This run uses the IHP SG13G2 PDK with a modified .lib file. The gates' delay, capacitance and power values were changed, so the results differ from those of the original IHP SG13G2. The other PDK files (.lef, .gds, wire RC) are unchanged.

===== src/rtl/regression_sequencer.sv =====
// Control sequencer for a linear-regression datapath: loads N_POINTS samples
// into a shared memory, then runs mean, sum-of-squares and error read passes,
// handshaking with the divider and coefficient units in between.
module regression_sequencer #(
    parameter int N_POINTS = 150,
    parameter int ADDR_W   = 8
) (
    input  logic              clk,
    input  logic              reset,
    input  logic              start,
    input  logic              in_valid,
    input  logic              div_done,
    input  logic              coef_done,
    output logic [ADDR_W-1:0] addr,
    output logic              wr_en,
    output logic [1:0]        phase,
    output logic              acc_clr,
    output logic              acc_en,
    output logic              div_start,
    output logic              coef_start,
    output logic              err_valid,
    output logic              ready,
    output logic              out_ready
);

    typedef enum logic [2:0] {
        S_IDLE,
        S_LOAD,
        S_MEAN,
        S_DIV,
        S_SS,
        S_COEF,
        S_ERR,
        S_FIN
    } state_t;

    // Last valid sample address, and the extra drain cycle index of a read pass.
    localparam logic [ADDR_W-1:0] LP_LAST = ADDR_W'(N_POINTS - 1);
    localparam logic [ADDR_W-1:0] LP_END  = ADDR_W'(N_POINTS);

    state_t            r_state;
    state_t            w_state_nxt;
    logic [ADDR_W-1:0] r_cnt;
    logic [ADDR_W-1:0] w_cnt_nxt;
    logic              r_first;   // high in the first cycle after any state change

    // State, counter and first-cycle flag registers; reset wins over every input.
    always_ff @(posedge clk) begin
        if (reset) begin
            r_state <= S_IDLE;
            r_cnt   <= '0;
            r_first <= 1'b0;
        end else begin
            r_state <= w_state_nxt;
            r_cnt   <= w_cnt_nxt;
            r_first <= (w_state_nxt != r_state);
        end
    end

    // Next-state, counter and output decode.
    always_comb begin
        w_state_nxt = r_state;
        w_cnt_nxt   = r_cnt;
        addr        = r_cnt;
        wr_en       = 1'b0;
        phase       = 2'b00;
        acc_clr     = 1'b0;
        acc_en      = 1'b0;
        div_start   = 1'b0;
        coef_start  = 1'b0;
        err_valid   = 1'b0;
        ready       = 1'b0;
        out_ready   = 1'b0;

        case (r_state)
            S_IDLE: begin
                ready = 1'b1;
                if (start) begin
                    w_state_nxt = S_LOAD;
                    w_cnt_nxt   = '0;
                end
            end

            S_LOAD: begin
                wr_en = in_valid;
                if (in_valid) begin
                    if (r_cnt == LP_LAST) begin
                        w_state_nxt = S_MEAN;
                        w_cnt_nxt   = '0;
                    end else begin
                        w_cnt_nxt = r_cnt + ADDR_W'(1);
                    end
                end
            end

            S_MEAN, S_SS, S_ERR: begin
                // The drain cycle re-reads the last address while the final
                // read data (one cycle of memory latency) is consumed.
                if (r_cnt == LP_END) begin
                    addr = LP_LAST;
                end
                case (r_state)
                    S_MEAN:  phase = 2'b01;
                    S_SS:    phase = 2'b10;
                    default: phase = 2'b11;
                endcase
                if (r_cnt == '0) begin
                    acc_clr = (r_state != S_ERR);
                end else if (r_state == S_ERR) begin
                    err_valid = 1'b1;
                end else begin
                    acc_en = 1'b1;
                end
                if (r_cnt == LP_END) begin
                    w_cnt_nxt = '0;
                    case (r_state)
                        S_MEAN:  w_state_nxt = S_DIV;
                        S_SS:    w_state_nxt = S_COEF;
                        default: w_state_nxt = S_FIN;
                    endcase
                end else begin
                    w_cnt_nxt = r_cnt + ADDR_W'(1);
                end
            end

            S_DIV: begin
                // A done coinciding with the start pulse belongs to no request.
                div_start = r_first;
                if (!r_first && div_done) begin
                    w_state_nxt = S_SS;
                    w_cnt_nxt   = '0;
                end
            end

            S_COEF: begin
                coef_start = r_first;
                if (!r_first && coef_done) begin
                    w_state_nxt = S_ERR;
                    w_cnt_nxt   = '0;
                end
            end

            S_FIN: begin
                out_ready   = 1'b1;
                w_state_nxt = S_IDLE;
                w_cnt_nxt   = '0;
            end

            default: begin
                w_state_nxt = S_IDLE;
                w_cnt_nxt   = '0;
            end
        endcase
    end

endmodule


===== config.mk =====
export PLATFORM = ihp-sg13g2
export DESIGN_NAME = regression_sequencer
export DESIGN_NICKNAME = d
export VERILOG_FILES = /design/src/rtl/regression_sequencer.sv
export SDC_FILE = /design/constraint.sdc
export NUM_CORES = 1
export LEC_CHECK = 0
export BUFFER_PORTS_ARGS = -buffer_cell sg13g2_buf_1
export CAP_MARGIN = 30
export CORE_AREA = 25 25 88 91
export CTS_CLUSTER_DIAMETER = 120
export CTS_CLUSTER_SIZE = 4
export DETAILED_ROUTE_END_ITERATION = 10
export DIE_AREA = 0 0 113 116
export LIB_FILES = /design/modified/sg13g2_stdcell_typ_1p20V_25C.lib
export PLACE_DENSITY = 0.65
export SYNTH_ARGS = -nofsm -noshare
export SYNTH_HDL_FRONTEND = slang
export SYNTH_SLANG_ARGS = --single-unit

===== constraint.sdc =====
create_clock -name clk -period 1.4 [get_ports clk]
set_clock_uncertainty 0.2 [all_clocks]
set_input_delay 0.07 -clock clk [delete_from_list [all_inputs] [get_ports clk]]
set_output_delay 0.07 -clock clk [all_outputs]
set_load 0.01 [all_outputs]

===== ihp-sg13g2_excerpts/config.mk =====
# Excerpt of ihp-sg13g2/config.mk
# A value set with ?= is a default, which the design's own settings replace.
export DONT_USE_CELLS += \
sg13g2_lgcp_1 \
sg13g2_sighold \
sg13g2_slgcp_1 \
sg13g2_dfrbp_2
export IO_PLACER_V ?= Metal2
export IO_PLACER_H ?= Metal3
export MIN_ROUTING_LAYER    ?= Metal2
export MAX_ROUTING_LAYER    ?= Metal5

===== ihp-sg13g2_excerpts/tech.lef =====
# Excerpt of ihp-sg13g2/lef/sg13g2_tech.lef
LAYER Metal1
  TYPE ROUTING ;
  DIRECTION HORIZONTAL ;
  PITCH 0.42 ;
  WIDTH 0.16 ;
END Metal1
LAYER Metal2
  TYPE ROUTING ;
  DIRECTION VERTICAL ;
  PITCH 0.48 ;
  WIDTH 0.20 ;
END Metal2
LAYER Metal3
  TYPE ROUTING ;
  DIRECTION HORIZONTAL ;
  PITCH 0.42 ;
  WIDTH 0.20 ;
END Metal3
LAYER Metal4
  TYPE ROUTING ;
  DIRECTION VERTICAL ;
  PITCH 0.48 ;
  WIDTH 0.20 ;
END Metal4
LAYER Metal5
  TYPE ROUTING ;
  DIRECTION HORIZONTAL ;
  PITCH 0.42 ;
  WIDTH 0.20 ;
END Metal5
# Excerpt of ihp-sg13g2/lef/sg13g2_stdcell.lef
SITE CoreSite
  CLASS CORE ;
  SIZE 0.48 BY 3.78 ;
END CoreSite

===== ihp-sg13g2_excerpts/setRC.tcl =====
# Excerpt of ihp-sg13g2/setRC.tcl
# kohm/um and pF/um, for estimates until the routed wires are extracted.
set_layer_rc -layer Metal2 -resistance 2.53519E-03 -capacitance 1.69121E-04
set_layer_rc -layer Metal3 -resistance 1.54329E-03 -capacitance 1.82832E-04
set_layer_rc -layer Metal4 -resistance 6.31424E-04 -capacitance 1.66454E-04
set_layer_rc -layer Metal5 -resistance 6.84051E-04 -capacitance 8.57431E-05
set_wire_rc -signal -resistance 2.07259E-03 -capacitance 1.73072E-04
set_wire_rc -clock -resistance 2.48603E-03 -capacitance 1.44812E-04

===== ihp-sg13g2_excerpts/modified/cells.lib =====
/* modified .lib: these are not the original PDK's values */
/* Excerpt of the modified library that the flow read. Cells: for some kinds of gate, the type with
   the most total area after synthesis of run 1. It also covers part of the worst setup path after
   synthesis of run 1. Delay tables are given for some arcs of that path, cut to the rows and
   columns near its slews and loads. Of an arc's conditions, only those that set its delay on the
   path are kept. The other tables are samples, cut to their first index points. Other cells,
   attributes and tables are omitted. */
/* /design/modified/sg13g2_stdcell_typ_1p20V_25C.lib (modified) */
library (sg13g2_stdcell_typ_1p20V_25C) {
  delay_model : table_lookup;
  capacitive_load_unit (1,pf);
  leakage_power_unit : "1pW";
  time_unit : "1ns";
  voltage_unit : "1V";
  input_threshold_pct_fall : 50;
  input_threshold_pct_rise : 50;
  nom_voltage : 1.2;
  output_threshold_pct_fall : 50;
  output_threshold_pct_rise : 50;
  slew_lower_threshold_pct_fall : 20;
  slew_lower_threshold_pct_rise : 20;
  slew_upper_threshold_pct_fall : 80;
  slew_upper_threshold_pct_rise : 80;
  power_lut_template (POWER_7x7ds1) {
    variable_1 : input_transition_time;
    variable_2 : total_output_net_capacitance;
  }
  lu_table_template (TIMING_DELAY_7x7ds1) {
    variable_1 : input_net_transition;
    variable_2 : total_output_net_capacitance;
  }
  power_lut_template (passive_POWER_7x1ds1) {
    variable_1 : input_transition_time;
  }
  cell (sg13g2_a21o_1) {
    area : 12.7008;
    pin (X) {
      direction : "output";
      function : "((A1*A2)+B1)";
      timing () {
        related_pin : "A2";
        timing_sense : positive_unate;
        timing_type : combinational;
        when : "!B1";
        cell_fall (TIMING_DELAY_7x7ds1) {
          index_1 ("0.0186, 0.0966");
          index_2 ("0.001, 0.0234");
          values ( \
            "0.102564, 0.168334", \
            "0.13444, 0.200881" \
          );
        }
      }
    }
    pin (A1) {
      direction : "input";
      capacitance : 0.00206536;
      rise_capacitance : 0.00205958;
      fall_capacitance : 0.00207114;
    }
    pin (A2) {
      direction : "input";
      capacitance : 0.00213358;
      rise_capacitance : 0.00216706;
      fall_capacitance : 0.00210009;
    }
    pin (B1) {
      direction : "input";
      capacitance : 0.00200004;
      rise_capacitance : 0.00204893;
      fall_capacitance : 0.00195116;
    }
  }
  cell (sg13g2_a21oi_1) {
    area : 9.072;
    cell_leakage_power : 121.346;
    pin (Y) {
      direction : "output";
      function : "!((A1*A2)+B1)";
    }
    pin (A1) {
      direction : "input";
      capacitance : 0.00229058;
      rise_capacitance : 0.0022693;
      fall_capacitance : 0.00231186;
    }
    pin (A2) {
      direction : "input";
      capacitance : 0.00231761;
      rise_capacitance : 0.00235282;
      fall_capacitance : 0.0022824;
    }
    pin (B1) {
      direction : "input";
      capacitance : 0.0021875;
      rise_capacitance : 0.00224109;
      fall_capacitance : 0.00213392;
    }
  }
  cell (sg13g2_and3_1) {
    area : 12.7008;
    cell_leakage_power : 129.063;
    pin (X) {
      direction : "output";
      function : "(A*B*C)";
      timing () {
        related_pin : "A";
        timing_sense : positive_unate;
        timing_type : combinational;
        cell_rise (TIMING_DELAY_7x7ds1) {
          index_1 ("0.0186, 0.0966");
          index_2 ("0.001, 0.0234, 0.039");
          values ( \
            "0.0584353, 0.10758, 0.136156", \
            "0.079105, 0.128582, 0.157345" \
          );
        }
      }
    }
    pin (A) {
      direction : "input";
      capacitance : 0.00190179;
      rise_capacitance : 0.00189645;
      fall_capacitance : 0.00190712;
    }
    pin (B) {
      direction : "input";
      capacitance : 0.00188581;
      rise_capacitance : 0.0019174;
      fall_capacitance : 0.00185422;
    }
    pin (C) {
      direction : "input";
      capacitance : 0.00189186;
      rise_capacitance : 0.00193246;
      fall_capacitance : 0.00185126;
    }
  }
  cell (sg13g2_buf_1) {
    area : 7.2576;
    cell_leakage_power : 112.523;
    pin (X) {
      direction : "output";
      function : "A";
    }
    pin (A) {
      direction : "input";
      capacitance : 0.00185598;
      rise_capacitance : 0.00188004;
      fall_capacitance : 0.00183192;
    }
  }
  cell (sg13g2_buf_4) {
    area : 14.5152;
    pin (X) {
      direction : "output";
      function : "A";
      timing () {
        related_pin : "A";
        timing_sense : positive_unate;
        timing_type : combinational;
        cell_fall (TIMING_DELAY_7x7ds1) {
          index_1 ("0.0186, 0.0966");
          index_2 ("0.001, 0.0936");
          values ( \
            "0.0480823, 0.0975174", \
            "0.0768807, 0.127092" \
          );
        }
      }
    }
    pin (A) {
      direction : "input";
      capacitance : 0.00303576;
      rise_capacitance : 0.00316454;
      fall_capacitance : 0.00290699;
    }
  }
  cell (sg13g2_dfrbpq_1) {
    area : 48.9888;
    cell_leakage_power : 408.413;
    pin (Q) {
      direction : "output";
      function : "IQ";
      timing () {
        related_pin : "CLK";
        timing_sense : non_unate;
        timing_type : rising_edge;
        cell_rise (TIMING_DELAY_7x7ds1) {
          index_1 ("0.0186, 0.0966");
          index_2 ("0.001, 0.0234, 0.039");
          values ( \
            "0.103166, 0.146227, 0.174816", \
            "0.127963, 0.171403, 0.200068" \
          );
        }
      }
    }
    pin (CLK) {
      direction : "input";
      capacitance : 0.00232653;
      rise_capacitance : 0.00249425;
      fall_capacitance : 0.00213085;
      internal_power () {
        rise_power (passive_POWER_7x1ds1) {
          index_1 ("0.0186, 0.0966");
          values ( \
            "0.00950025, 0.00916803" \
          );
        }
      }
    }
    pin (D) {
      direction : "input";
      capacitance : 0.00119248;
      rise_capacitance : 0.00118401;
      fall_capacitance : 0.00120096;
    }
    pin (RESET_B) {
      direction : "input";
      capacitance : 0.00427279;
      rise_capacitance : 0.00428114;
      fall_capacitance : 0.00426584;
    }
    ff (IQ,IQN) {
      clear : "RESET_B'";
      clocked_on : "CLK";
      next_state : "D";
    }
  }
  cell (sg13g2_inv_1) {
    area : 5.4432;
    cell_leakage_power : 55.4428;
    pin (Y) {
      direction : "output";
      function : "!(A)";
      timing () {
        related_pin : "A";
        timing_sense : negative_unate;
        timing_type : combinational;
        cell_rise (TIMING_DELAY_7x7ds1) {
          index_1 ("0.0186, 0.0966, 0.174");
          index_2 ("0.001, 0.0234");
          values ( \
            "0.0250889, 0.103574", \
            "0.0485967, 0.155402", \
            "0.0603403, 0.196457" \
          );
        }
      }
    }
    pin (A) {
      direction : "input";
      capacitance : 0.00215059;
      rise_capacitance : 0.0021894;
      fall_capacitance : 0.00211178;
    }
  }
  cell (sg13g2_mux2_1) {
    area : 18.144;
    cell_leakage_power : 145.34;
    pin (X) {
      direction : "output";
      function : "(!S*A0)+(S*A1)";
      timing () {
        related_pin : "A0";
        timing_sense : positive_unate;
        timing_type : combinational;
        cell_rise (TIMING_DELAY_7x7ds1) {
          index_1 ("0.0186, 0.0966");
          index_2 ("0.001, 0.0234, 0.039");
          values ( \
            "0.0552114, 0.104564, 0.135585", \
            "0.0800298, 0.129615, 0.160704" \
          );
        }
      }
    }
    pin (A0) {
      direction : "input";
      capacitance : 0.00266933;
      rise_capacitance : 0.00271009;
      fall_capacitance : 0.00262856;
    }
    pin (A1) {
      direction : "input";
      capacitance : 0.00276923;
      rise_capacitance : 0.00280982;
      fall_capacitance : 0.00272863;
    }
    pin (S) {
      direction : "input";
      capacitance : 0.0048483;
      rise_capacitance : 0.00489273;
      fall_capacitance : 0.00480387;
    }
  }
  cell (sg13g2_nand2_1) {
    area : 7.2576;
    cell_leakage_power : 57.6844;
    pin (Y) {
      direction : "output";
      function : "!(A*B)";
    }
    pin (A) {
      direction : "input";
      capacitance : 0.00225103;
      rise_capacitance : 0.00228356;
      fall_capacitance : 0.00221849;
    }
    pin (B) {
      direction : "input";
      capacitance : 0.00232293;
      rise_capacitance : 0.0024149;
      fall_capacitance : 0.00223096;
    }
  }
  cell (sg13g2_nand2b_1) {
    area : 9.072;
    pin (Y) {
      direction : "output";
      function : "!(!A_N*B)";
      timing () {
        related_pin : "A_N";
        timing_sense : positive_unate;
        timing_type : combinational;
        cell_rise (TIMING_DELAY_7x7ds1) {
          index_1 ("0.0186, 0.0966, 0.174");
          index_2 ("0.001, 0.0234");
          values ( \
            "0.0432346, 0.0975773", \
            "0.0709161, 0.125733", \
            "0.0883743, 0.143692" \
          );
        }
      }
    }
    pin (A_N) {
      direction : "input";
      capacitance : 0.0017489;
      rise_capacitance : 0.00177224;
      fall_capacitance : 0.00172556;
    }
    pin (B) {
      direction : "input";
      capacitance : 0.00235979;
      rise_capacitance : 0.00245209;
      fall_capacitance : 0.00226749;
    }
  }
  cell (sg13g2_nor2_1) {
    area : 7.2576;
    cell_leakage_power : 46.4372;
    pin (Y) {
      direction : "output";
      function : "!(A+B)";
      timing () {
        related_pin : "A";
        timing_sense : negative_unate;
        timing_type : combinational;
        cell_rise (TIMING_DELAY_7x7ds1) {
          index_1 ("0.0186, 0.0966, 0.174");
          index_2 ("0.001, 0.0234");
          values ( \
            "0.0302025, 0.1245", \
            "0.0472396, 0.146909", \
            "0.056497, 0.166461" \
          );
        }
      }
      internal_power () {
        related_pin : "B";
        rise_power (POWER_7x7ds1) {
          index_1 ("0.0186, 0.0966, 0.174");
          index_2 ("0.001, 0.0234");
          values ( \
            "0.00291996, 0.00346611", \
            "0.00281092, 0.003135", \
            "0.00301235, 0.00310609" \
          );
        }
      }
    }
    pin (A) {
      direction : "input";
      capacitance : 0.00297987;
      rise_capacitance : 0.00295194;
      fall_capacitance : 0.0030078;
    }
    pin (B) {
      direction : "input";
      capacitance : 0.00286068;
      rise_capacitance : 0.00293291;
      fall_capacitance : 0.00278843;
    }
  }
  cell (sg13g2_o21ai_1) {
    area : 9.072;
    cell_leakage_power : 83.5824;
    pin (Y) {
      direction : "output";
      function : "!((A1+A2)*B1)";
      timing () {
        related_pin : "A2";
        timing_sense : negative_unate;
        timing_type : combinational;
        cell_fall (TIMING_DELAY_7x7ds1) {
          index_1 ("0.0186, 0.0966");
          index_2 ("0.001, 0.0234, 0.039");
          values ( \
            "0.0314579, 0.106938, 0.158288", \
            "0.0500525, 0.134993, 0.187006" \
          );
        }
      }
      internal_power () {
        related_pin : "B1";
        rise_power (POWER_7x7ds1) {
          index_1 ("0.0186, 0.0966");
          index_2 ("0.001, 0.0234");
          values ( \
            "0.00167436, 0.0021821", \
            "0.00152273, 0.00194875" \
          );
        }
      }
    }
    pin (A1) {
      direction : "input";
      capacitance : 0.00222522;
      rise_capacitance : 0.00228636;
      fall_capacitance : 0.00216409;
    }
    pin (A2) {
      direction : "input";
      capacitance : 0.0022048;
      rise_capacitance : 0.00232818;
      fall_capacitance : 0.00208142;
    }
    pin (B1) {
      direction : "input";
      capacitance : 0.00211836;
      rise_capacitance : 0.00217775;
      fall_capacitance : 0.00205896;
    }
  }
  cell (sg13g2_or3_1) {
    area : 12.7008;
    cell_leakage_power : 84.1269;
    pin (X) {
      direction : "output";
      function : "(A+B+C)";
      timing () {
        related_pin : "B";
        timing_sense : positive_unate;
        timing_type : combinational;
        cell_fall (TIMING_DELAY_7x7ds1) {
          index_1 ("0.0186, 0.0966");
          index_2 ("0.001, 0.0234");
          values ( \
            "0.112734, 0.178723", \
            "0.137519, 0.203744" \
          );
        }
      }
    }
    pin (A) {
      direction : "input";
      capacitance : 0.00191973;
      rise_capacitance : 0.00192756;
      fall_capacitance : 0.00191191;
    }
    pin (B) {
      direction : "input";
      capacitance : 0.00187045;
      rise_capacitance : 0.00189764;
      fall_capacitance : 0.00184325;
    }
    pin (C) {
      direction : "input";
      capacitance : 0.00177828;
      rise_capacitance : 0.00184955;
      fall_capacitance : 0.00170702;
    }
  }
  cell (sg13g2_tiehi) {
    area : 7.2576;
    cell_leakage_power : 38.9043;
    pin (L_HI) {
      direction : "output";
      function : "1";
    }
  }
  cell (sg13g2_xnor2_1) {
    area : 14.5152;
    cell_leakage_power : 151.918;
    pin (Y) {
      direction : "output";
      function : "!(A^B)";
      timing () {
        related_pin : "A";
        timing_sense : non_unate;
        timing_type : combinational;
        cell_rise (TIMING_DELAY_7x7ds1) {
          index_1 ("0.0186, 0.0966");
          index_2 ("0.001, 0.0234, 0.039");
          values ( \
            "0.0397092, 0.136083, 0.201733", \
            "0.0598146, 0.159566, 0.225482" \
          );
        }
      }
    }
    pin (A) {
      direction : "input";
      capacitance : 0.00466609;
      rise_capacitance : 0.00469363;
      fall_capacitance : 0.00463854;
    }
    pin (B) {
      direction : "input";
      capacitance : 0.0042233;
      rise_capacitance : 0.00424098;
      fall_capacitance : 0.00420562;
    }
  }
}

Results with the modified .lib:
Word-level counts from Yosys, hierarchy flattened
Cells that the tools add are included.
{"block": "totals", "register_bits": 12, "in_bits": 6, "out_inout_bits": 18, "elab_cells": 58}
{"block": "classes", "addsub": 1, "n_eq_ne": 15, "mux": 32, "reduce_logical": 7}
{"op": "$mux 8", "count": 8}
{"op": "$pmux 8 s6", "count": 1}
{"op": "$mux 3", "count": 6}
{"op": "$pmux 3 s6", "count": 1}
{"op": "$eq 8x8->1 const B", "count": 2}
{"op": "$mux 1", "count": 13}
{"op": "$eq 3x3->1 const B", "count": 4}
{"op": "$add 8x1->8 const B", "count": 1}
{"op": "$logic_not 8->1", "count": 1}
{"op": "$ne 2x2->1 const B", "count": 4}
{"op": "$eq 3x2->1 const B", "count": 2}
{"op": "$pmux 3 s2", "count": 1}
{"op": "$pmux 2 s2", "count": 1}
{"op": "$reduce_and 4->1", "count": 1}
{"op": "$eq 3x1->1 const B", "count": 1}
{"op": "$logic_not 3->1", "count": 1}
{"op": "$ne 3x3->1", "count": 1}
{"op": "$ne 3x3->1 const B", "count": 1}
{"op": "$reduce_or 3->1", "count": 1}
{"op": "$logic_and 1x1->1", "count": 2}
{"op": "$mux 2", "count": 1}
{"op": "$logic_not 1->1", "count": 1}

Depth between registers and ports, before layout
Gate-level depths: netlist of run 1.
{"block": "depth", "word_depth": 5, "mapped_depth": 7}

Worst setup path after synthesis of run 1
Ideal clock, no wire load.
{"block": "synth_timing", "path_type": "flip-flop to flip-flop", "start": "register r_state[2]", "end": "register r_cnt[7]", "arrival_time_ns": 0.664, "required_time_ns": 1.120, "path_slack_ns": 0.456, "stages_incl_launch_ff": 8, "path_cell_list": "dfrbpq_1 -> buf_16 -> nand2b_1 -> o21ai_1 -> a21o_1 -> buf_4 -> or3_1 -> a21oi_2"}
{"block": "synth_between", "elab_chain_cells": 3}
{"item": "start, declared", "line": "41", "source": "state_t r_state;"}
{"item": "start signal, assigned", "line": "54", "source": "r_state <= w_state_nxt;"}
{"item": "$eq 3x3->1, or another cell as far along", "line": "75", "source": "case (r_state)"}
{"item": "$reduce_or 3->1 or $ne 2x2->1 (tied branches)"}
{"item": "$pmux 8 s6 or $reduce_and 4->1 (tied branches)"}
{"item": "end signal, assigned", "line": "55", "source": "r_cnt <= w_cnt_nxt;"}
{"item": "end, declared", "line": "43", "source": "logic [ADDR_W-1:0] r_cnt;"}
Parallel ways exist; a longest one is shown, timed or not.
A chain may end at the register's enable or synchronous reset.

Worst setup path after layout of run 1
{"block": "layout_timing", "start": "input port div_done", "end": "register r_cnt[0]"}
{"block": "layout_between", "elab_chain_cells": 3}
{"item": "start, declared", "line": "12", "source": "input logic div_done,"}
{"item": "$logic_and 1x1->1", "line": "129", "source": "if (!r_first && div_done) begin"}
{"item": "$ne 2x2->1 (no line)"}
{"item": "$reduce_and 4->1 (no line)"}
No other way between the ends.

Cells and area after synthesis of run 1, for the excerpt's cell types
{"lib_cell": "dfrbpq_1", "count": 12, "total_area_um2": 587.9}
{"lib_cell": "o21ai_1", "count": 12, "total_area_um2": 108.9}
{"lib_cell": "nor2_1", "count": 12, "total_area_um2": 87.1}
{"lib_cell": "a21oi_1", "count": 8, "total_area_um2": 72.6}
{"lib_cell": "nand2_1", "count": 9, "total_area_um2": 65.3}
{"lib_cell": "and3_1", "count": 4, "total_area_um2": 50.8}
{"lib_cell": "buf_1", "count": 7, "total_area_um2": 50.8}
{"lib_cell": "or3_1", "count": 4, "total_area_um2": 50.8}
{"lib_cell": "inv_1", "count": 7, "total_area_um2": 38.1}
{"lib_cell": "xnor2_1", "count": 2, "total_area_um2": 29.0}
{"lib_cell": "nand2b_1", "count": 3, "total_area_um2": 27.2}
{"lib_cell": "a21o_1", "count": 2, "total_area_um2": 25.4}
{"lib_cell": "mux2_1", "count": 1, "total_area_um2": 18.1}
{"lib_cell": "buf_4", "count": 1, "total_area_um2": 14.5}
{"lib_cell": "tiehi", "count": 1, "total_area_um2": 7.3}
{"lib_cell": "types not in the excerpt (18)", "count": 36, "total_area_um2": 473.5}
{"lib_cell": "all cells", "count": 121, "total_area_um2": 1707.3}

Cell delays on the worst setup path before layout of run 1
Ideal clock, no wire load.
{"block": "synth_launch", "path_type": "flip-flop to flip-flop", "launch_clk_at_ns": 0.0000}
{"lib_cell": "dfrbpq_1", "arc": "CLK to Q", "edges": "rise to rise", "in_slew_ns": 0.0000, "load_pF": 0.0181, "arc_delay_ns": 0.1301, "out_arrival_ns": 0.1301}
{"lib_cell": "buf_16", "arc": "A to X", "edges": "rise to rise", "in_slew_ns": 0.0547, "load_pF": 0.0253, "arc_delay_ns": 0.0603, "out_arrival_ns": 0.1904}
{"lib_cell": "nand2b_1", "arc": "A_N to Y", "edges": "rise to rise", "in_slew_ns": 0.0169, "load_pF": 0.0023, "arc_delay_ns": 0.0459, "out_arrival_ns": 0.2362}
{"lib_cell": "o21ai_1", "arc": "A2 to Y", "edges": "rise to fall", "in_slew_ns": 0.0198, "load_pF": 0.0089, "arc_delay_ns": 0.0585, "out_arrival_ns": 0.2948}
{"lib_cell": "a21o_1", "arc": "A2 to X", "edges": "fall to fall", "in_slew_ns": 0.0584, "load_pF": 0.0029, "arc_delay_ns": 0.1244, "out_arrival_ns": 0.4192}
{"lib_cell": "buf_4", "arc": "A to X", "edges": "fall to fall", "in_slew_ns": 0.0281, "load_pF": 0.0201, "arc_delay_ns": 0.0618, "out_arrival_ns": 0.4810}
{"lib_cell": "or3_1", "arc": "B to X", "edges": "fall to fall", "in_slew_ns": 0.0235, "load_pF": 0.0046, "arc_delay_ns": 0.1248, "out_arrival_ns": 0.6058}
{"lib_cell": "a21oi_2", "arc": "A2 to Y", "edges": "fall to rise", "in_slew_ns": 0.0345, "load_pF": 0.0012, "arc_delay_ns": 0.0583, "out_arrival_ns": 0.6641}
{"block": "synth_capture", "arrival_time_ns": 0.6641, "required_time_ns": 1.1199, "path_slack_ns": 0.4558}

Results with the modified .lib:
==> results.txt, run 1 <==
Die Area -> 13100 um2
gpl congestion -> 0.538
nets@finish -> 165
ys flop type -> dfrbpq_1
unrepaired setup endpoints after global routing -> no
Worst-Margin Slew -> 175 ps
total grt overflow -> 0
Clock Sinks -> 12
worst min path class -> reg2reg
Max Clk Rate -> 829 MHz
WL final -> 3.45 mm
Worst EP arrival -> 1050 ps
CP max FO -> 4
area delta synth->final -> 13.2%
max-fanout violation count -> 0
Top Usage Layer GRT -> Metal2
setup TNS -> 0 ps
Avg WL per Cell -> 22.0 um
status -> finished clean
Placeable Area -> 4010 um2
grt Metal2 use -> 9.14%
Cell Area, Synth -> 1710 um2
global-route usage over all layers -> 3.66%
IO Pins -> 24
initial antenna violation count -> 0
post-synthesis sequential area ratio -> 34.4%
post-CTS sizing -> 0
Metal4 Use GR -> 0%
critical path class -> in2reg
Metal3 usage -> 5.82%
yosys warns -> 1
fin crit period -> 1210 ps
1st-iter DRT viols -> 69
Comb pwr share -> 13.9%
design area -> 1930 um2
Filler Cell Count -> 274
crit end category -> register
Well Taps -> 0
num rows -> 17
Post-Route Utilization -> 48.2%
CTS tree -> done
IO buf count -> 23
drt pass-1 iters -> 5
final antenna-violating net count -> 0
Mapped Cells -> 121
post-synth top area share -> 34.4%
Initial Util -> 42.6%
Required @ worst endpoint -> 1250 ps
PD cells -> 309 nW/um2
most frequent cells in the layout -> 29 x buf_1, 12 x nor2_1, 12 x o21ai_1, 12 x dfrbpq_1, 12 x tiehi
sw frac -> 18.9%
hpwl dp -> 2.81 mm
leak pwr -> 91.7 nW
final hold violations -> 0
synth unique cells -> 33
Max Cap Violations -> 0
most common cell after layout, fill and taps aside -> buf_1
# setup viols final -> 0
share of power burned in registers -> 69.9%
vias in the first global route -> 923
post-DR vias/cell -> 5.90
top post-synthesis cells by area -> dfrbpq_1 34%, o21ai_1 6.4%, nor2_1 5.1%
Internal -> 0.000483 W
CTS clock-pin slew for the worst setup and hold paths -> 50 ps
Clk network pwr share -> 16.3%
register area -> 588 um2
first-pass GRT wire length -> 5.45 mm
max_slew headroom -> 93.0%
largest net degree at the start of global routing -> 9
# diodes -> 0
#FFs+latches synth -> 12
H-tree depth -> 1
Residual DRC -> 0
Pins Over Slew Limit -> 0
Period Utilization, post-route -> 86.1%
maximum vdd drop -> 1.74 mV
NetSw -> 0.000113 W
share of cells above drive strength 1 -> 7.01%
Root Driver -> buf_2
Vias -> 927
Die Y -> 116 um
Die Span X -> 113 um
clock latency on the worst-skew pair -> 120 ps
TritonCTS buffer count -> 3
Startpoint Class -> primary input
Post-DP Area -> 1840 um2
clock buffer depth -> 2
cell taking the most area after synthesis -> dfrbpq_1
Avg Synthesized Cell Area -> 14.1 um2
Multi-input gate area -> 916 um2
==> kinds of logic (layout without fill, tap and decap cells) <==
family / count (synthesis) / count (layout) / share of synthesized area (%)
AND/OR/NAND/NOR: 57 / 57 / 32.2
AO/OA/AOI/OAI: 30 / 30 / 18.7
buffers and inverters: 18 / 43 / 11.5
flip-flops: 12 / 12 / 34.4
XOR/XNOR: 2 / 2 / 1.70
other: 1 / 12 / 0.425
multiplexers: 1 / 1 / 1.06
==> worst max-delay path: stages <==
cell and delay (ps):
dlygate4sd3_1 280, buf_1 50, nor2b_2 60, o21ai_1 80
nand4_1 90, and3_1 70, nor3_1 70, dlygate4sd3_1 290
==> through the flow <==
step	setup WS (ps)	std cells	hold slack, ps	power, W
final	194	157	30.0	0.000596
after global routing	118	157	33.9	0.000629
after CTS	214	157	30.8	0.000602
after detailed placement	290	150	25.4	0.000496
after global placement	316	150	25.4	0.000495
after floorplan	456	132	-93.1	0.000477
==> state kept, by name, indices dropped and copies added, names as in the netlist <==
signal   count
r_state      3
r_first      1
r_cnt        8
==> repair_timing <==
action | in CTS | in global routing
hold buffers | 4 | 0
hold endpoints to repair | 5 | 0
setup buffers | 0 | 0
==> synthesized netlist by cell type (2+ instances only) <==
library cell,count
nand4_1,5
a21oi_1,8
nand3_1,3
nor3_1,3
buf_1,7
nand2_1,9
nand3b_1,3
nand2b_1,3
dfrbpq_1,12
and3_1,4
xnor2_1,2
or3_1,4
nor2b_1,2
a21o_1,2
buf_8,2
o21ai_1,12
a21oi_2,5
inv_1,7
nor2_1,12
nor4_1,3
==> final cells by class <==
cell class	instances	share of cell area, %
multi-input cells	90	47.4
flip-flops and latches	12	30.4
repair buffers	33	14.3
tie cells	12	4.51
inverters	7	1.97
clock buffers	3	1.41
==> worst paths after layout <==
check	startpoint	to	slack (ps)	depth (start not counted)
setup / recovery	div_done	r_cnt[0]$_SDFFE_PP0P_	190	8
hold / removal	r_state[2]$_SDFF_PP0_	r_state[2]$_SDFF_PP0_	30	2
setup reg to reg	r_state[2]$_SDFF_PP0_	r_cnt[0]$_SDFFE_PP0P_	200	6
hold reg to reg	r_state[2]$_SDFF_PP0_	r_state[2]$_SDFF_PP0_	30	2
==> layer usage <==
metal   vias to the layer above  wire length (um)
Metal5                        -                 0
Metal4                        0                59
Metal3                       18              1600
Metal2                      419              1790
Metal1                      490                 -
==> power by group through the flow <==
stage / clock network (W) / registers, W / logic, W
6_report: 0.0000970 / 0.000416 / 0.0000827
5_1_grt: 0.000120 / 0.000416 / 0.0000941
4_1_cts: 0.000104 / 0.000416 / 0.0000823
3_5_place_dp: 0 / 0.000421 / 0.0000744
3_3_place_gp: 0 / 0.000421 / 0.0000739
2_1_floorplan: 0 / 0.000417 / 0.0000604
(Power assumes the default switching activity.)
==> inputs of run 2 (changes only) <==
ABC_AREA = 1   (was unset)
PLACE_DENSITY = unset   (was 0.65)
Results with the modified .lib:
==> results.txt, run 2 <==
Max Cap Violations -> 0 (unchanged)
top post-synthesis cells by area -> dfrbpq_1 36%, nor2_1 11%, nand2_1 7.1%
most common cell in the netlist -> nor2_1
WL final -> 3.25 mm (-5.7%)
Root Driver -> buf_2
Vias -> 858 (-7.4%)
cell taking the most area after synthesis -> dfrbpq_1
register area -> 588 um2 (unchanged)
Worst EP arrival -> 1020 ps (-30 ps)
IO buf count -> 23 (unchanged)
yosys warns -> 1 (unchanged)
post-synth top area share -> 35.8% (+1.4 points)
fin crit period -> 1170 ps (-37.7 ps)
max-fanout violation count -> 0 (unchanged)
worst min path class -> reg2reg
max_slew headroom -> 91.7% (-1.3 points)
sw frac -> 20.9% (+2.0 points)
post-synthesis sequential area ratio -> 35.8% (+1.4 points)
Required @ worst endpoint -> 1250 ps (about the same)
cts hold-fix bufs -> 4 (unchanged)
Avg Synthesized Cell Area -> 12.3 um2 (-13%)
total chip power -> 0.000615 W (+3.1%)
global-route usage over all layers -> 3.58% (-0.086 points)
ys flop type -> dfrbpq_1
share of power burned in registers -> 67.9% (-2.0 points)
most common cell after layout, fill and taps aside -> nor2_1
Period Utilization, post-route -> 83.4% (-2.7 points)
# setup viols final -> 0 (unchanged)
Die Y -> 116 um (unchanged)
drt pass-1 iters -> 4 (-1)
CTS tree -> done
most frequent cells in the layout -> 26 x nor2_1, 23 x buf_1, 16 x nand2_1, 14 x inv_1
PD cells -> 325 nW/um2 (+5.3%)
clock latency on the worst-skew pair -> 120 ps (about the same)
clock buffer depth -> 2 (unchanged)
first-pass GRT wire length -> 5.27 mm (-3.3%)
Clock Sinks -> 12 (unchanged)
NetSw -> 0.000129 W (+14%)
1st-iter DRT viols -> 39 (-43%)
CP max FO -> 5 (+1)
DR WL Metal4 -> 23 um (-61%)
max reg flops -> 8 (unchanged)
Die Span X -> 113 um (unchanged)
setup TNS -> 0 ps (unchanged)
leak pwr -> 94.1 nW (+2.6%)
gpl congestion -> 0.498 (-7.4%)
Residual DRC -> 0 (unchanged)
area delta synth->final -> 15.2%
WL Metal2 -> 1.95 mm (+9.1%)
post-CTS sizing -> 0 (unchanged)
status -> finished clean
CTS clock-pin slew for the worst setup and hold paths -> 50 ps (about the same)
Avg WL per Cell -> 19.4 um (-12%)
unrepaired setup endpoints after global routing -> no
#FFs+latches synth -> 12 (unchanged)
Internal -> 0.000486 W (+0.59%)
Max Clk Rate -> 856 MHz (+3.2%)
Startpoint Class -> register
TritonCTS buffer count -> 3 (unchanged)
Die Area -> 13100 um2 (unchanged)
synth unique cells -> 21 (-36%)
post-DR vias/cell -> 5.11 (-14%)
maximum vdd drop -> 2.23 mV (+28%)
Mapped Cells -> 134 (+11%)
hpwl dp -> 2.73 mm (-2.8%)
Worst-Margin Slew -> 208 ps (+32.9 ps)
nets@finish -> 176 (+6.7%)
num rows -> 17 (unchanged)
Filler Cell Count -> 258 (-5.8%)
vias in the first global route -> 884 (-4.2%)
Pins Over Slew Limit -> 0 (unchanged)
initial antenna violation count -> 0 (unchanged)
biggest regs -> r_cnt x8, r_state x3, r_first x1
# diodes -> 0 (unchanged)
Placeable Area -> 4010 um2 (unchanged)
share of cells above drive strength 1 -> 11.3% (+4.3 points)
Clk network pwr share -> 17.7% (+1.4 points)
final hold violations -> 0 (unchanged)
Comb pwr share -> 14.5% (+0.6 points)
critical path class -> reg2reg
Well Taps -> 0 (unchanged)
Initial Util -> 41.0% (-1.6 points)
total grt overflow -> 0 (unchanged)
Multi-input gate area -> 867 um2 (-5.3%)
IO Pins -> 24 (unchanged)
Most flops, register -> r_cnt
largest net degree at the start of global routing -> 9 (unchanged)
H-tree depth -> 1 (unchanged)
crit end category -> register
post-CTS setup repair buffer count -> 0 (unchanged)
DR WL Metal3 -> 1.27 mm (-20%)
final antenna-violating net count -> 0 (unchanged)
top cells by count, synth -> 26 x nor2_1, 16 x nand2_1, 14 x inv_1
Cell Area, Synth -> 1640 um2 (-3.8%)
run 2: worst paths after layout:
kind	startpoint	end	slack [ps]	cells after the start
min reg2reg	r_cnt[3]$_SDFFE_PP0P_	r_cnt[3]$_SDFFE_PP0P_	30	2
min	r_cnt[3]$_SDFFE_PP0P_	r_cnt[3]$_SDFFE_PP0P_	30	2
max reg2reg	r_state[1]$_SDFF_PP0_	r_state[0]$_SDFF_PP0_	230	9
max	r_state[1]$_SDFF_PP0_	r_state[0]$_SDFF_PP0_	230	9
run 2: logic make-up after synthesis:
logic type,Yosys count,synth area share [%]
flip-flops,12,35.8
XOR/XNOR,2,1.77
AND/OR/NAND/NOR,84,44.4
buffers and inverters,23,10.9
AO/OA/AOI/OAI,12,6.63
other,1,0.442
run 2: per-layer routing:
layer / share of wire [%] / global-route usage [%]
Metal5: 0.062 / 0
Metal4: 0.71 / 0
Metal3: 39 / 5.24
Metal2: 60 / 9.49
run 2: worst max-delay path: stages, from the launching register on:
cell and delay [ps]:
dfrbpq_1 150, nor2_1 80, inv_2 60, nand2_1 50
inv_1 50, nand2_1 50, nand2_1 40, nor4_1 90
nor2_1 30, dlygate4sd3_1 280
run 2: stage by stage:
step / cells / setup slack (ps) / area, um2 / hold WS (ps) / utilization [%]
3_5_place_dp: 161 / 477 / 1800 / 2.89 / 44.9
4_1_cts: 168 / 246 / 1890 / 23.0 / 47.2
6_report: 168 / 232 / 1890 / 31.8 / 47.2
2_1_floorplan: 145 / 561 / 1720 / -93.1 / -
3_3_place_gp: 161 / 487 / 1800 / 8.05 / 44.9
5_1_grt: 168 / 130 / 1890 / 59.7 / 47.2
run 2: layout make-up:
cell class                 count  area share [%]
timing repair buffer          27            12.3
inverter                      16            4.79
clock buffer                   3            1.44
sequential                    12            31.1
multi-input combinational     98            45.8
tie                           12            4.60
run 2: power by group through the flow:
stage	sequential, W	combinational [W]	clock, W
6_report	0.000417	0.0000889	0.000109
5_1_grt	0.000417	0.000100	0.000129
4_1_cts	0.000417	0.0000889	0.000114
3_5_place_dp	0.000423	0.0000811	0
3_3_place_gp	0.000423	0.0000801	0
2_1_floorplan	0.000419	0.0000700	0
==> inputs of run 3 (changes only) <==
PLACE_DENSITY = 0.67   (was unset)
clock period = 1 ns   (was 1.4 ns; I/O delays follow)
Results with the modified .lib:
==> results.txt, run 3 (synthesis results as in run 2) <==
status -> finished clean
share of power burned in registers -> 66.2% (-1.7 points)
DR WL Metal3 -> 1.34 mm (+5.5%)
final antenna-violating net count -> 0 (unchanged)
clock latency on the worst-skew pair -> 130 ps (about the same)
Root Driver -> buf_2
clock buffer depth -> 2 (unchanged)
hpwl dp -> 2.66 mm (-2.4%)
max reg flops -> 8 (unchanged)
most frequent cells in the layout -> 29 x buf_1, 23 x nor2_1, 14 x nand2_1, 12 x tiehi, 10 x nand2_2
Max Clk Rate -> 1040 MHz
hold wc startpoint -> r_cnt[2]$_SDFFE_PP0P_
maximum vdd drop -> 3.22 mV (+44%)
largest net degree at the start of global routing -> 9 (unchanged)
WL final -> 3.65 mm (+12%)
gpl congestion -> 0.495 (-0.68%)
CP max FO -> 4 (-1)
sw frac -> 21.2% (+0.30 points)
Internal -> 0.000702 W (+44%)
Max Cap Violations -> 0 (unchanged)
Comb pwr share -> 16.6% (+2.1 points)
Most flops, register -> r_cnt
Filler Cell Count -> 259 (+0.39%)
leak pwr -> 88.3 nW (-6.2%)
Avg WL per Cell -> 20.4 um (+5.3%)
Pins Over Slew Limit -> 0 (unchanged)
biggest regs -> r_cnt x8, r_state x3, r_first x1
Well Taps -> 0 (unchanged)
NetSw -> 0.000189 W (+47%)
max_slew headroom -> 93.8% (+2.0 points)
1st-iter DRT viols -> 54 (+38%)
Worst EP arrival -> 810 ps (-210 ps)
CTS clock-pin slew for the worst setup and hold paths -> 50 ps (about the same)
Reg2Reg Depth -> 7 (-2)
origin of the worst setup path -> in_valid
max-fanout violation count -> 0 (unchanged)
global-route usage over all layers -> 3.73% (+0.16 points)
vias in the first global route -> 896 (+1.4%)
initial antenna violation count -> 0 (unchanged)
DR WL Metal4 -> 194 um (+740%)
area delta synth->final -> 26.4%
most common cell after layout, fill and taps aside -> buf_1
Vias -> 936 (+9.1%)
R2R Setup Slk -> 60 ps (-170 ps)
Die Span X -> 113 um (unchanged)
Die Area -> 13100 um2 (unchanged)
num rows -> 17 (unchanged)
critical path class -> in2reg
IO Pins -> 24 (unchanged)
register area -> 601 um2 (+2.2%)
Die Y -> 116 um (unchanged)
Clk network pwr share -> 17.3% (-0.4 points)
total placed cells including tap cells -> 162 (+0.62%)
Multi-input gate area -> 929 um2 (+7.1%)
fin crit period -> 960 ps
# diodes -> 0 (unchanged)
crit end category -> register
Reg-to-Reg End -> r_cnt[7]$_SDFFE_PP0P_
WL Metal2 -> 2.11 mm (+8.1%)
total chip power -> 0.000891 W (+45%)
drt pass-1 iters -> 4 (unchanged)
Residual DRC -> 0 (unchanged)
Layout Cells excl Fill -> 179 (+6.5%)
Period Utilization, post-route -> 96.0%
IO buf count -> 23 (unchanged)
final hold violations -> 0 (unchanged)
# setup viols final -> 0 (unchanged)
crit path to -> r_cnt[2]$_SDFFE_PP0P_
nets@finish -> 187 (+6.3%)
PD cells -> 429 nW/um2 (+32%)
H-tree depth -> 1 (unchanged)
Worst-Margin Slew -> 156 ps (-51.2 ps)
RR Startpoint -> r_cnt[1]$_SDFFE_PP0P_
Startpoint Class -> primary input
Required @ worst endpoint -> 850 ps (-400 ps)
WHS Path Cells -> 2 (unchanged)
Initial Util -> 41.0% (unchanged)
TritonCTS buffer count -> 3 (unchanged)
Placeable Area -> 4010 um2 (unchanged)
post-DR vias/cell -> 5.23 (+2.4%)
share of cells above drive strength 1 -> 26.3% (+15 points)
setup TNS -> 0 ps (unchanged)
total grt overflow -> 0 (unchanged)
CTS tree -> done
worst min path class -> reg2reg
first-pass GRT wire length -> 5.38 mm (+2.0%)
Clock Sinks -> 12 (unchanged)
## run 3: how the worst min path moves through the flow
| stage | endpoint |
|---|---|
| after floorplan | r_cnt[5]$_SDFFE_PP0P_ |
| after global routing | r_cnt[2]$_SDFFE_PP0P_ |
| after detailed placement | r_cnt[5]$_SDFFE_PP0P_ |
| final | r_cnt[2]$_SDFFE_PP0P_ |
| after global placement | r_cnt[5]$_SDFFE_PP0P_ |
| after CTS | r_cnt[4]$_SDFFE_PP0P_ |
## run 3: metal layers
metal	track usage (%)	vias to the layer above	share of wire, %
Metal1	-	503	-
Metal5	0	-	0
Metal3	5.18	25	37
Metal2	10.3	408	58
Metal4	0	0	5.3
## run 3: final cells by class
cell class                      instances  share of cell area, %
Multi-Input combinational cell         98                   44.8
Sequential cell                        12                   28.9
Timing Repair Buffer                   38                   15.8
Inverter                               16                   4.98
Tie cell                               12                   4.20
Clock buffer                            3                   1.31
## run 3: power groups by stage
stage / clock network, W / registers (W) / logic (W)
2_1_floorplan: 0 / 0.000587 / 0.0000980
3_3_place_gp: 0 / 0.000592 / 0.000114
3_5_place_dp: 0 / 0.000593 / 0.000113
5_1_grt: 0.000181 / 0.000589 / 0.000165
4_1_cts: 0.000152 / 0.000585 / 0.000127
6_report: 0.000154 / 0.000589 / 0.000147
## run 3: worst max-delay path, cell delays in order
cell and delay (ps):
dlygate4sd3_1 260, buf_1 50, inv_1 40, nand3_1 40
nand2_2 50, nor3_2 80, buf_2 80, nand2_2 40
nor2_1 40, nor2_1 30, nor2_2 30
## run 3: stage by stage
step	worst slack [ps]	cell area (um2)	util, %	hold slack [ps]
finish	40.1	2080	51.8	47.3
global route	-22.4	2080	51.8	62.9
CTS	12.8	1930	48.1	38.7
detailed placement	86.7	1810	45.1	-11.4
global placement	97.2	1810	45.1	-15.0
floorplan	161	1720	-	-113
## run 3: timing repair
item                                    4_1_cts  5_1_grt
gates resized for setup                       1       26
endpoints found under the setup margin        1       13
pin swaps                                     0        6
hold endpoints to repair                      5        0
setup buffers                                 0        9
hold buffers                                  5        0
